--- config.mk ---
export PLATFORM = asap7
export DESIGN_NAME = ps2_dir_decoder
export DESIGN_NICKNAME = d
export VERILOG_FILES = /design/src/rtl/ps2_dir_decoder.sv
export SDC_FILE = /design/constraint.sdc
export NUM_CORES = 1
export LEC_CHECK = 0
export BUFFER_PORTS_ARGS = -buffer_cell BUFx2_ASAP7_75t_R
export CORE_ASPECT_RATIO = 0.8
export CORE_MARGIN = 1.5
export CORE_UTILIZATION = 30
export CORNER = TC
export CTS_CLUSTER_SIZE = 10
export DETAILED_ROUTE_END_ITERATION = 12
export MAX_ROUTING_LAYER = M5
export SKIP_LAST_GASP = 1
export SLEW_MARGIN = 40
export SYNTH_ARGS = -nofsm -noshare
export SYNTH_HDL_FRONTEND = slang
export SYNTH_SLANG_ARGS = --single-unit
--- constraint.sdc ---
# times in ps, capacitances in fF
create_clock -name clk -period 330 [get_ports clk]
set_input_delay 16.5 -clock clk [delete_from_list [all_inputs] [get_ports clk]]
set_output_delay 16.5 -clock clk [all_outputs]
set_load 1 [all_outputs]
--- src/rtl/ps2_dir_decoder.sv ---
// PS/2 set-2 receiver driving held arrow-key flags, plus last byte and error strobes.
// Build option WASD_EN: letter keys W/S/A/D also drive the direction flags.
module ps2_dir_decoder #(
  parameter int FILTER_LEN  = 8,
  parameter int TIMEOUT_CYC = 200000
) (
  input  logic       clk,
  input  logic       rst,
  input  logic       key_clk,
  input  logic       key_data,
  output logic       kup,
  output logic       kdown,
  output logic       kleft,
  output logic       kright,
  output logic [7:0] scan_code,
  output logic       code_valid,
  output logic       frame_err
);

  localparam int FW = $clog2(FILTER_LEN + 1);
  localparam int TW = $clog2(TIMEOUT_CYC + 1);

  typedef enum logic [1:0] {S_IDLE, S_DATA, S_PARITY, S_STOP} state_t;

  logic          kclk_s1_q, kclk_s1_d, kclk_s2_q, kclk_s2_d;
  logic          kdat_s1_q, kdat_s1_d, kdat_s2_q, kdat_s2_d;
  logic          filt_q, filt_d;
  logic [FW-1:0] fcnt_q, fcnt_d;
  logic          fe_q, fe_d;
  state_t        state_q, state_d;
  logic [2:0]    bcnt_q, bcnt_d;
  logic [7:0]    shift_q, shift_d;
  logic          par_q, par_d;
  logic [TW-1:0] tmo_q, tmo_d;
  logic          ext_q, ext_d, brk_q, brk_d;
  logic [3:0]    flags_q, flags_d;   // {up, down, left, right}
  logic [7:0]    scan_q, scan_d;
  logic          cv_q, cv_d, err_q, err_d;
  logic          accept;

  always_comb begin
    kclk_s1_d = key_clk;
    kclk_s2_d = kclk_s1_q;
    kdat_s1_d = key_data;
    kdat_s2_d = kdat_s1_q;
    filt_d    = filt_q;
    fcnt_d    = fcnt_q;
    state_d   = state_q;
    bcnt_d    = bcnt_q;
    shift_d   = shift_q;
    par_d     = par_q;
    tmo_d     = tmo_q;
    ext_d     = ext_q;
    brk_d     = brk_q;
    flags_d   = flags_q;
    scan_d    = scan_q;
    cv_d      = 1'b0;
    err_d     = 1'b0;
    accept    = 1'b0;

    // Glitch filter: level follows the input only after FILTER_LEN differing samples.
    if (kclk_s2_q == filt_q) begin
      fcnt_d = '0;
    end else if (fcnt_q == FW'(FILTER_LEN - 1)) begin
      filt_d = kclk_s2_q;
      fcnt_d = '0;
    end else begin
      fcnt_d = fcnt_q + 1'b1;
    end
    fe_d = filt_q & ~filt_d;

    if (fe_q) begin
      tmo_d = '0;
      case (state_q)
        S_IDLE: begin
          if (!kdat_s2_q) begin
            state_d = S_DATA;
            bcnt_d  = 3'd0;
          end else begin
            err_d = 1'b1;
          end
        end
        S_DATA: begin
          shift_d = {kdat_s2_q, shift_q[7:1]};
          bcnt_d  = bcnt_q + 3'd1;
          if (bcnt_q == 3'd7) state_d = S_PARITY;
        end
        S_PARITY: begin
          par_d   = kdat_s2_q;
          state_d = S_STOP;
        end
        default: begin
          if (kdat_s2_q && (^{shift_q, par_q})) accept = 1'b1;
          else                                  err_d  = 1'b1;
          state_d = S_IDLE;
        end
      endcase
    end else if (state_q != S_IDLE) begin
      if (tmo_q == TW'(TIMEOUT_CYC - 1)) begin
        err_d   = 1'b1;
        state_d = S_IDLE;
        tmo_d   = '0;
      end else begin
        tmo_d = tmo_q + 1'b1;
      end
    end

    if (accept) begin
      scan_d = shift_q;
      cv_d   = 1'b1;
      if (shift_q == 8'hE0) begin
        ext_d = 1'b1;
      end else if (shift_q == 8'hF0) begin
        brk_d = 1'b1;
      end else begin
        if (ext_q) begin
          case (shift_q)
            8'h75:   flags_d[3] = ~brk_q;
            8'h72:   flags_d[2] = ~brk_q;
            8'h6B:   flags_d[1] = ~brk_q;
            8'h74:   flags_d[0] = ~brk_q;
            default: ;
          endcase
        end
`ifdef WASD_EN
        else begin
          case (shift_q)
            8'h1D:   flags_d[3] = ~brk_q;
            8'h1B:   flags_d[2] = ~brk_q;
            8'h1C:   flags_d[1] = ~brk_q;
            8'h23:   flags_d[0] = ~brk_q;
            default: ;
          endcase
        end
`endif
        ext_d = 1'b0;
        brk_d = 1'b0;
      end
    end

    if (err_d) begin
      ext_d = 1'b0;
      brk_d = 1'b0;
    end
  end

  always_ff @(posedge clk or negedge rst) begin
    if (!rst) begin
      kclk_s1_q <= 1'b1;
      kclk_s2_q <= 1'b1;
      kdat_s1_q <= 1'b1;
      kdat_s2_q <= 1'b1;
      filt_q    <= 1'b1;
      fcnt_q    <= '0;
      fe_q      <= 1'b0;
      state_q   <= S_IDLE;
      bcnt_q    <= 3'd0;
      shift_q   <= 8'h00;
      par_q     <= 1'b0;
      tmo_q     <= '0;
      ext_q     <= 1'b0;
      brk_q     <= 1'b0;
      flags_q   <= 4'h0;
      scan_q    <= 8'h00;
      cv_q      <= 1'b0;
      err_q     <= 1'b0;
    end else begin
      kclk_s1_q <= kclk_s1_d;
      kclk_s2_q <= kclk_s2_d;
      kdat_s1_q <= kdat_s1_d;
      kdat_s2_q <= kdat_s2_d;
      filt_q    <= filt_d;
      fcnt_q    <= fcnt_d;
      fe_q      <= fe_d;
      state_q   <= state_d;
      bcnt_q    <= bcnt_d;
      shift_q   <= shift_d;
      par_q     <= par_d;
      tmo_q     <= tmo_d;
      ext_q     <= ext_d;
      brk_q     <= brk_d;
      flags_q   <= flags_d;
      scan_q    <= scan_d;
      cv_q      <= cv_d;
      err_q     <= err_d;
    end
  end

  assign kup        = flags_q[3];
  assign kdown      = flags_q[2];
  assign kleft      = flags_q[1];
  assign kright     = flags_q[0];
  assign scan_code  = scan_q;
  assign code_valid = cv_q;
  assign frame_err  = err_q;

endmodule

==> results of run 1 <==
## worst max-delay path, stage by stage, from the launching register on
cell and delay, ps:
DFFASRHQNx1 66, OR5x1 64, OR4x1 47, OR4x1 41
OR2x2 32, XOR2x2 35, AND2x2 19
## final timing paths
| path | startpoint | end | slack, ps | cells past startpoint |
|---|---|---|---|---|
| min in group asynchronous | rst | filt_q$_DFF_PN1_ | 17 | 5 |
| hold / removal | key_data | kdat_s1_q$_DFF_PN1_ | 7 | 4 |
| max in group asynchronous | rst | tmo_q[1]$_DFFE_PN0P_ | 225 | 6 |
| hold reg to reg | kdat_s1_q$_DFF_PN1_ | kdat_s2_q$_DFF_PN1_ | 46 | 1 |
| setup reg to reg | tmo_q[4]$_DFFE_PN0P_ | tmo_q[14]$_DFFE_PN0P_ | 7 | 6 |
| setup / recovery | tmo_q[4]$_DFFE_PN0P_ | tmo_q[14]$_DFFE_PN0P_ | 7 | 6 |
## per-stage QoR
step / std cells / utilization / area, sq um
after CTS: 472 / 0.3694 / 52.30
after global placement: 448 / 0.3544 / 50.18
after floorplan: 347 / - / 45.99
after global routing: 473 / 0.3699 / 52.37
after detailed placement: 448 / 0.3544 / 50.18
final: 473 / 0.3699 / 52.37
## state kept, by name, summed over array words and instances, names as in the netlist
signal / flops
flags_q: 4
state_q: 2
kclk_s1_q: 1
code_valid: 1
kclk_s2_q: 1
fe_q: 1
frame_err: 1
fcnt_q: 4
bcnt_q: 3
tmo_q: 18
shift_q: 8
kdat_s1_q: 1
scan_code: 8
ext_q: 1
filt_q: 1
par_q: 1
brk_q: 1
kdat_s2_q: 1
## metal layers
metal	vias to the layer above	wire length, microns	track usage
M1	1131	-	-
M2	1658	328	0.1063
M3	103	345	0.07521
M4	20	47	0.01542
M5	0	24	0.01562
M6	0	0	-
M7	-	0	-
## cell usage after synthesis
cell type	count	area [sq um]
DFFASRHQNx1	58	21.99
INVx1	39	1.706
OA21x2	26	2.654
NAND2x1	21	1.837
OR3x1	20	1.750
AND3x1	19	1.662
OR4x1	12	1.225
AND2x2	11	0.9623
OR5x1	9	1.050
AO21x1	8	0.6998
OAI21x1	8	0.9331
XNOR2x2	8	1.283
XOR2x2	8	1.283
BUFx2	7	0.5103
NOR2x1	7	0.6124
OR2x2	6	0.5249
AND4x1	5	0.5103
AOI21x1	3	0.3499
BUFx3	3	0.2624
AO32x1	2	0.2333
AOI211x1	2	0.3499
OAI22x1	2	0.2916
AND3x2	1	0.1021
NOR3x1	1	0.1604
OA211x2	1	0.1166
OA31x2	1	0.2187
TIEHIx1	1	0.04374
XNOR2x1	1	0.1750
## what timing repair did
action | in CTS | in global routing
endpoints found under the hold margin | 27 | 2
setup endpoints to repair | 0 | 1
hold buffers | 10 | 1
## where the power goes
| part | switching (uW) | internal (uW) |
|---|---|---|
| registers | 9.42 | 131 |
| logic | 19.6 | 20.2 |
| clock network | 66.6 | 70.6 |
| total | 95.7 | 222 |
## layout make-up
cell class | instances | share of cell area
flip-flops and latches | 58 | 0.4198
multi-input cells | 182 | 0.3625
repair buffers | 44 | 0.06682
tie cells | 58 | 0.04844
well taps | 78 | 0.04343
inverters | 39 | 0.03257
clock buffers | 14 | 0.02645
## cells by family after synthesis
| group | after synthesis | share of synthesized area |
|---|---|---|
| other cells | 1 | 0.001006 |
| simple gates | 112 | 0.2390 |
| buf+inv | 49 | 0.05699 |
| xor+xnor | 17 | 0.06302 |
| flops | 58 | 0.5055 |
| compound gates | 53 | 0.1344 |
## layout by cell type, fill, tap and decap left out, types with 2 or more instances in the layout
cell,n
AOI21x1,3
OR4x1,12
AO32x1,2
TIEHIx1,58
AO21x1,8
OAI22x1,2
BUFx4,9
AOI211x1,2
OAI21x1,8
NOR2x1,7
OR2x2,6
NAND2x1,21
BUFx2,32
OA21x2,26
DFFASRHQNx1,58
OR5x1,9
XNOR2x2,8
OR3x1,20
AND2x2,11
AND4x1,5
XOR2x2,8
AND3x1,19
INVx1,39
BUFx3,15
==> results.py, run 1 <==
metrics = {
    "synthesis": {
        "yosysUniqueCellTypes": 28,
        "postSynthCellCount": 290,
        "synth_seq_cells": 58,
        "ys_warn_count": 1,
        "syn_area_per_cell_sq_um": 0.1500,
        "synth_seq_area_share": 0.5055,
        "syn_area_sq_um": 43.49,
    },
    "timing": {
        "timing.hold.ws_ps": 7.230,
        "relSlewSlack": 0.6233,
        "fin_setup_tns_ps": 0,
        "rsz0062_at_grt": "yes",
        "setup_viol": 0,
        "fin_crit_sh": 0.9777,
        "worst_pin_slew_ps": 120.5,
        "final_hold_viol_count": 0,
        "worst_slack_ps": 7.351,
        "period_needed_ps": 322.6,
        "clock.fmax_mhz": 3099,
        "skew_ps": 3.192,
        "report.final.slew_viol_count": 0,
    },
    "route": {
        "drtIter0Drc": 65,
        "drc": 0,
        "detail-route-antenna-nets": 0,
        "wl_microns": 746,
        "vias_per_cell": 6.156,
        "vias": 2912,
        "wire_per_inst_microns": 1.577,
        "first_pass_iters": 3,
    },
    "die": {
        "die_area_sq_um": 226.7,
        "core_sq_um": 141.6,
        "dieHeight_microns": 13.77,
        "rows": 39,
        "start_util": 0.3072,
        "die_width_microns": 16.46,
        "ios": 18,
    },
    "global_routing": {
        "grt-ovfl-total": 0,
        "grt_pass1_wl_mm": 1.261,
        "track_usage": 0.05590,
        "grt_max_degree": 29,
        "grt_pass1_vias": 2673,
    },
    "placed_design": {
        "dp_slack_ps": 12.47,
        "numPortBuffers": 17,
        "place_hpwl_microns": 543.9,
        "gp_congestion": 0.5719,
    },
    "run_status": {
        "status": "completed",
    },
    "flow_run": {
        "maxCapViolations": 0,
    },
    "power_and_ir_drop": {
        "cellLeakagePower_uw": 0.04036,
        "pwr_density_cell_nw_per_um2": 6058,
        "p_total_uw": 317.3,
        "irDropWorstVdd_mv": 2.090,
    },
    "min_path": {
        "min_path_type": "in2reg",
    },
    "layout": {
        "drive_gt1_frac": 0.3038,
        "fill_cells": 656,
        "area_growth_pct": 20.42,
        "n_antenna_cell": 0,
        "seq_area_sq_um": 21.99,
        "final_nets": 396,
        "multi_input_area_sq_um": 18.98,
    },
    "setup_path": {
        "cp.required_ps": 373,
        "cp-start-kind": "flop",
        "arrival_ps": 365,
        "crit_fanout": 5,
        "path_class": "reg2reg",
        "critPathCaptureType": "flop",
    },
    "clock_tree": {
        "cts_buffer_depth": 2,
        "cts_made_buffers": 9,
        "clock_latency_ps": 60,
        "cts_tree": "done",
        "clk_pin_slew_worst_paths_ps": 19,
        "cts.repair.resized": 0,
        "cts.sinks": 58,
        "cts_setup_buffers": 0,
        "h-tree-depth": 3,
        "cts-root-buf": "BUFx4",
    },
}
Note: power is estimated with default switching activity, not from simulation.
==> run 2: changes to the inputs <==
--- a/config.mk
+++ b/config.mk
@@ -8,11 +8,12 @@
 export BUFFER_PORTS_ARGS = -buffer_cell BUFx2_ASAP7_75t_R
 export CORE_ASPECT_RATIO = 0.8
 export CORE_MARGIN = 1.5
-export CORE_UTILIZATION = 30
+export CORE_UTILIZATION = 55
 export CORNER = TC
 export CTS_CLUSTER_SIZE = 10
 export DETAILED_ROUTE_END_ITERATION = 12
 export MAX_ROUTING_LAYER = M5
+export PLACE_DENSITY = 0.78
 export SKIP_LAST_GASP = 1
 export SLEW_MARGIN = 40
 export SYNTH_ARGS = -nofsm -noshare
==> run 2 against run 1 <==
  * Global-route usage grew 2.7 points
  * Die area shrank 37%
  * Sequential power is essentially flat
  * Register-to-register slack is essentially flat
  * Clock skew grew 3.2 ps
  * Sequential cell count is the same
  * Core utilization grew 30 points
==> results.py, run 2 (synthesis gave the netlist of run 1 again) <==
metrics = {
    "setup_path": {
        "reg2reg_slack_ps": 8,
        "crit_fanout": 5,
        "r2r_end": "tmo_q[14]$_DFFE_PN0P_",
        "path_class": "reg2reg",
        "reg2reg_depth": 6,
        "crit_slowest_cell": "DFFASRHQNx1",
        "arrival_ps": 365,
        "r2r-start": "tmo_q[2]$_DFFE_PN0P_",
        "cpMostUsedCell": "OR4x1",
        "critPathCaptureType": "flop",
        "startpoint": "tmo_q[2]$_DFFE_PN0P_",
        "path_cells": "OR5x1 > OR4x1 > OR4x1 > OR2x2 > XOR2x2 > AND2x2",
        "cpPeakStageDelay_ps": 69,
        "cp.required_ps": 373,
        "path_depth": 6,
        "cp-start-kind": "flop",
        "crit_path_end": "tmo_q[14]$_DFFE_PN0P_",
        "crit_buf_inv": 0,
        "crit_family": "simple AND/OR/NAND/NOR gates",
    },
    "clock_tree": {
        "cts_tree": "done",
        "cts.sinks": 58,
        "clk_pin_slew_worst_paths_ps": 28,
        "clock_latency_ps": 61,
        "h-tree-depth": 3,
        "cts_buffer_depth": 2,
        "cts-root-buf": "BUFx2",
        "cts_made_buffers": 9,
    },
    "timing": {
        "relSlewSlack": 0.4507,
        "period_needed_ps": 321.8,
        "final_hold_viol_count": 0,
        "worst_pin_slew_ps": 175.8,
        "fin_crit_sh": 0.9752,
        "fin_setup_tns_ps": 0,
        "setup_viol": 0,
        "clock.fmax_mhz": 3107,
        "skew_ps": 6.417,
        "report.final.slew_viol_count": 0,
    },
    "global_routing": {
        "grtUsagem4": 0.01980,
        "m3_usage": 0.1172,
        "grt_pass1_wl_mm": 1.197,
        "grt_max_degree": 37,
        "grt-busiest-layer": "M2",
        "grtUsagem2": 0.1575,
        "track_usage": 0.08278,
        "grt-ovfl-total": 0,
        "grt_pass1_vias": 2626,
    },
    "route": {
        "m2_length_microns": 292,
        "drtIter0Drc": 55,
        "first_pass_iters": 3,
        "vias": 2947,
        "drc": 0,
        "wl_m3_microns": 344,
        "wl_m4_microns": 65,
        "wire_per_inst_microns": 1.587,
        "vias_per_cell": 6.477,
        "detail-route-antenna-nets": 0,
        "wl_microns": 722,
    },
    "power_and_ir_drop": {
        "power_switching_uw": 100.5,
        "p_sw_frac": 0.2968,
        "seq_power_share": 0.412,
        "pwr_density_cell_nw_per_um2": 6495,
        "p_int_uw": 238.1,
        "clkPwrFrac": 0.471,
        "irDropWorstVdd_mv": 1.935,
        "cellLeakagePower_uw": 0.04099,
        "comb_power_share": 0.117,
    },
    "die": {
        "ios": 18,
        "rows": 29,
        "start_util": 0.5621,
        "die_width_microns": 12.94,
        "core_sq_um": 77.38,
        "dieHeight_microns": 10.95,
        "die_area_sq_um": 141.8,
    },
    "layout": {
        "area_growth_pct": 19.88,
        "largest_reg_flops": 18,
        "stdcell_area_sq_um": 52.14,
        "fill_cells": 392,
        "max_flop_register": "tmo_q",
        "seq_area_sq_um": 21.99,
        "layout_common_cells": "58 x DFFASRHQNx1, 58 x TIEHIx1, 39 x INVx1, 37 x BUFx2, 26 x OA21x2",
        "final_nets": 397,
        "drive_gt1_frac": 0.3073,
        "n_antenna_cell": 0,
        "multi_input_area_sq_um": 18.98,
    },
    "placed_design": {
        "gp_congestion": 0.5779,
        "place_hpwl_microns": 527.1,
        "place_area_sq_um": 49.54,
        "numPortBuffers": 17,
    },
    "min_path": {
        "min_path_type": "in2reg",
    },
    "run_status": {
        "status": "completed",
    },
    "flow_run": {
        "maxCapViolations": 0,
    },
}
run 2: per-stage QoR:
| step | setup WS (ps) | hold slack [ps] | utilization | instances | power (uW) |
|---|---|---|---|---|---|
| 6_report | 8.187 | 5.242 | 0.6738 | 455 | 338.6 |
| 5_1_grt | -0.2389 | 0.2924 | 0.6738 | 455 | 348.7 |
| 4_1_cts | 6.437 | 0.8291 | 0.6706 | 452 | 339.8 |
| 3_5_place_dp | 14.26 | 22.04 | 0.6403 | 428 | 181.6 |
| 3_3_place_gp | 16.83 | 21.97 | 0.6403 | 428 | 180.6 |
| 2_1_floorplan | 2.071 | -10.17 | - | 347 | 171.2 |
run 2: layout make-up:
class	count	share of cell area
flip-flops and latches	58	0.4217
multi-input cells	182	0.3641
repair buffers	45	0.06795
tie cells	58	0.04866
inverters	39	0.03272
clock buffers	15	0.03244
well taps	58	0.03244
run 2: per-layer routing:
layer | part of all wire | vias to the layer above
M7 | 0 | -
M1 | - | 1133
M4 | 0.090 | 19
M3 | 0.48 | 167
M6 | 0 | 0
M2 | 0.40 | 1628
M5 | 0.026 | 0
run 2: worst min path at each step:
stage	endpoint	startpoint	slack [ps]	cells after the start
after detailed placement	kclk_s1_q$_DFF_PN1_	key_clk	22	1
after CTS	kdat_s1_q$_DFF_PN1_	key_data	0.8	4
after global placement	kclk_s1_q$_DFF_PN1_	key_clk	22	1
after global routing	kclk_s1_q$_DFF_PN1_	key_clk	0.3	4
after floorplan	filt_q$_DFF_PN1_	rst	-10	0
final	kclk_s1_q$_DFF_PN1_	key_clk	5	4
run 2: what timing repair did:
| action | 4_1_cts | 5_1_grt |
|---|---|---|
| endpoints found under the setup margin | 0 | 1 |
| hold buffers | 9 | 1 |
| gates resized for setup | 0 | 0 |
| hold endpoints to repair | 32 | 1 |
| setup buffers | 0 | 2 |
run 2: power groups by stage:
stage | clock network (uW) | registers [uW] | logic [uW]
after floorplan | 0 | 144 | 27.3
after global placement | 0 | 143 | 37.2
after detailed placement | 0 | 144 | 37.9
after CTS | 161 | 140 | 39.6
after global routing | 167 | 140 | 41.8
final | 159 | 140 | 39.7
run 2: worst register-to-register path, stage by stage, from the launching register on:
cell         delay, ps
DFFASRHQNx1         69
OR5x1               62
OR4x1               47
OR4x1               40
OR2x2               32
XOR2x2              36
AND2x2              19
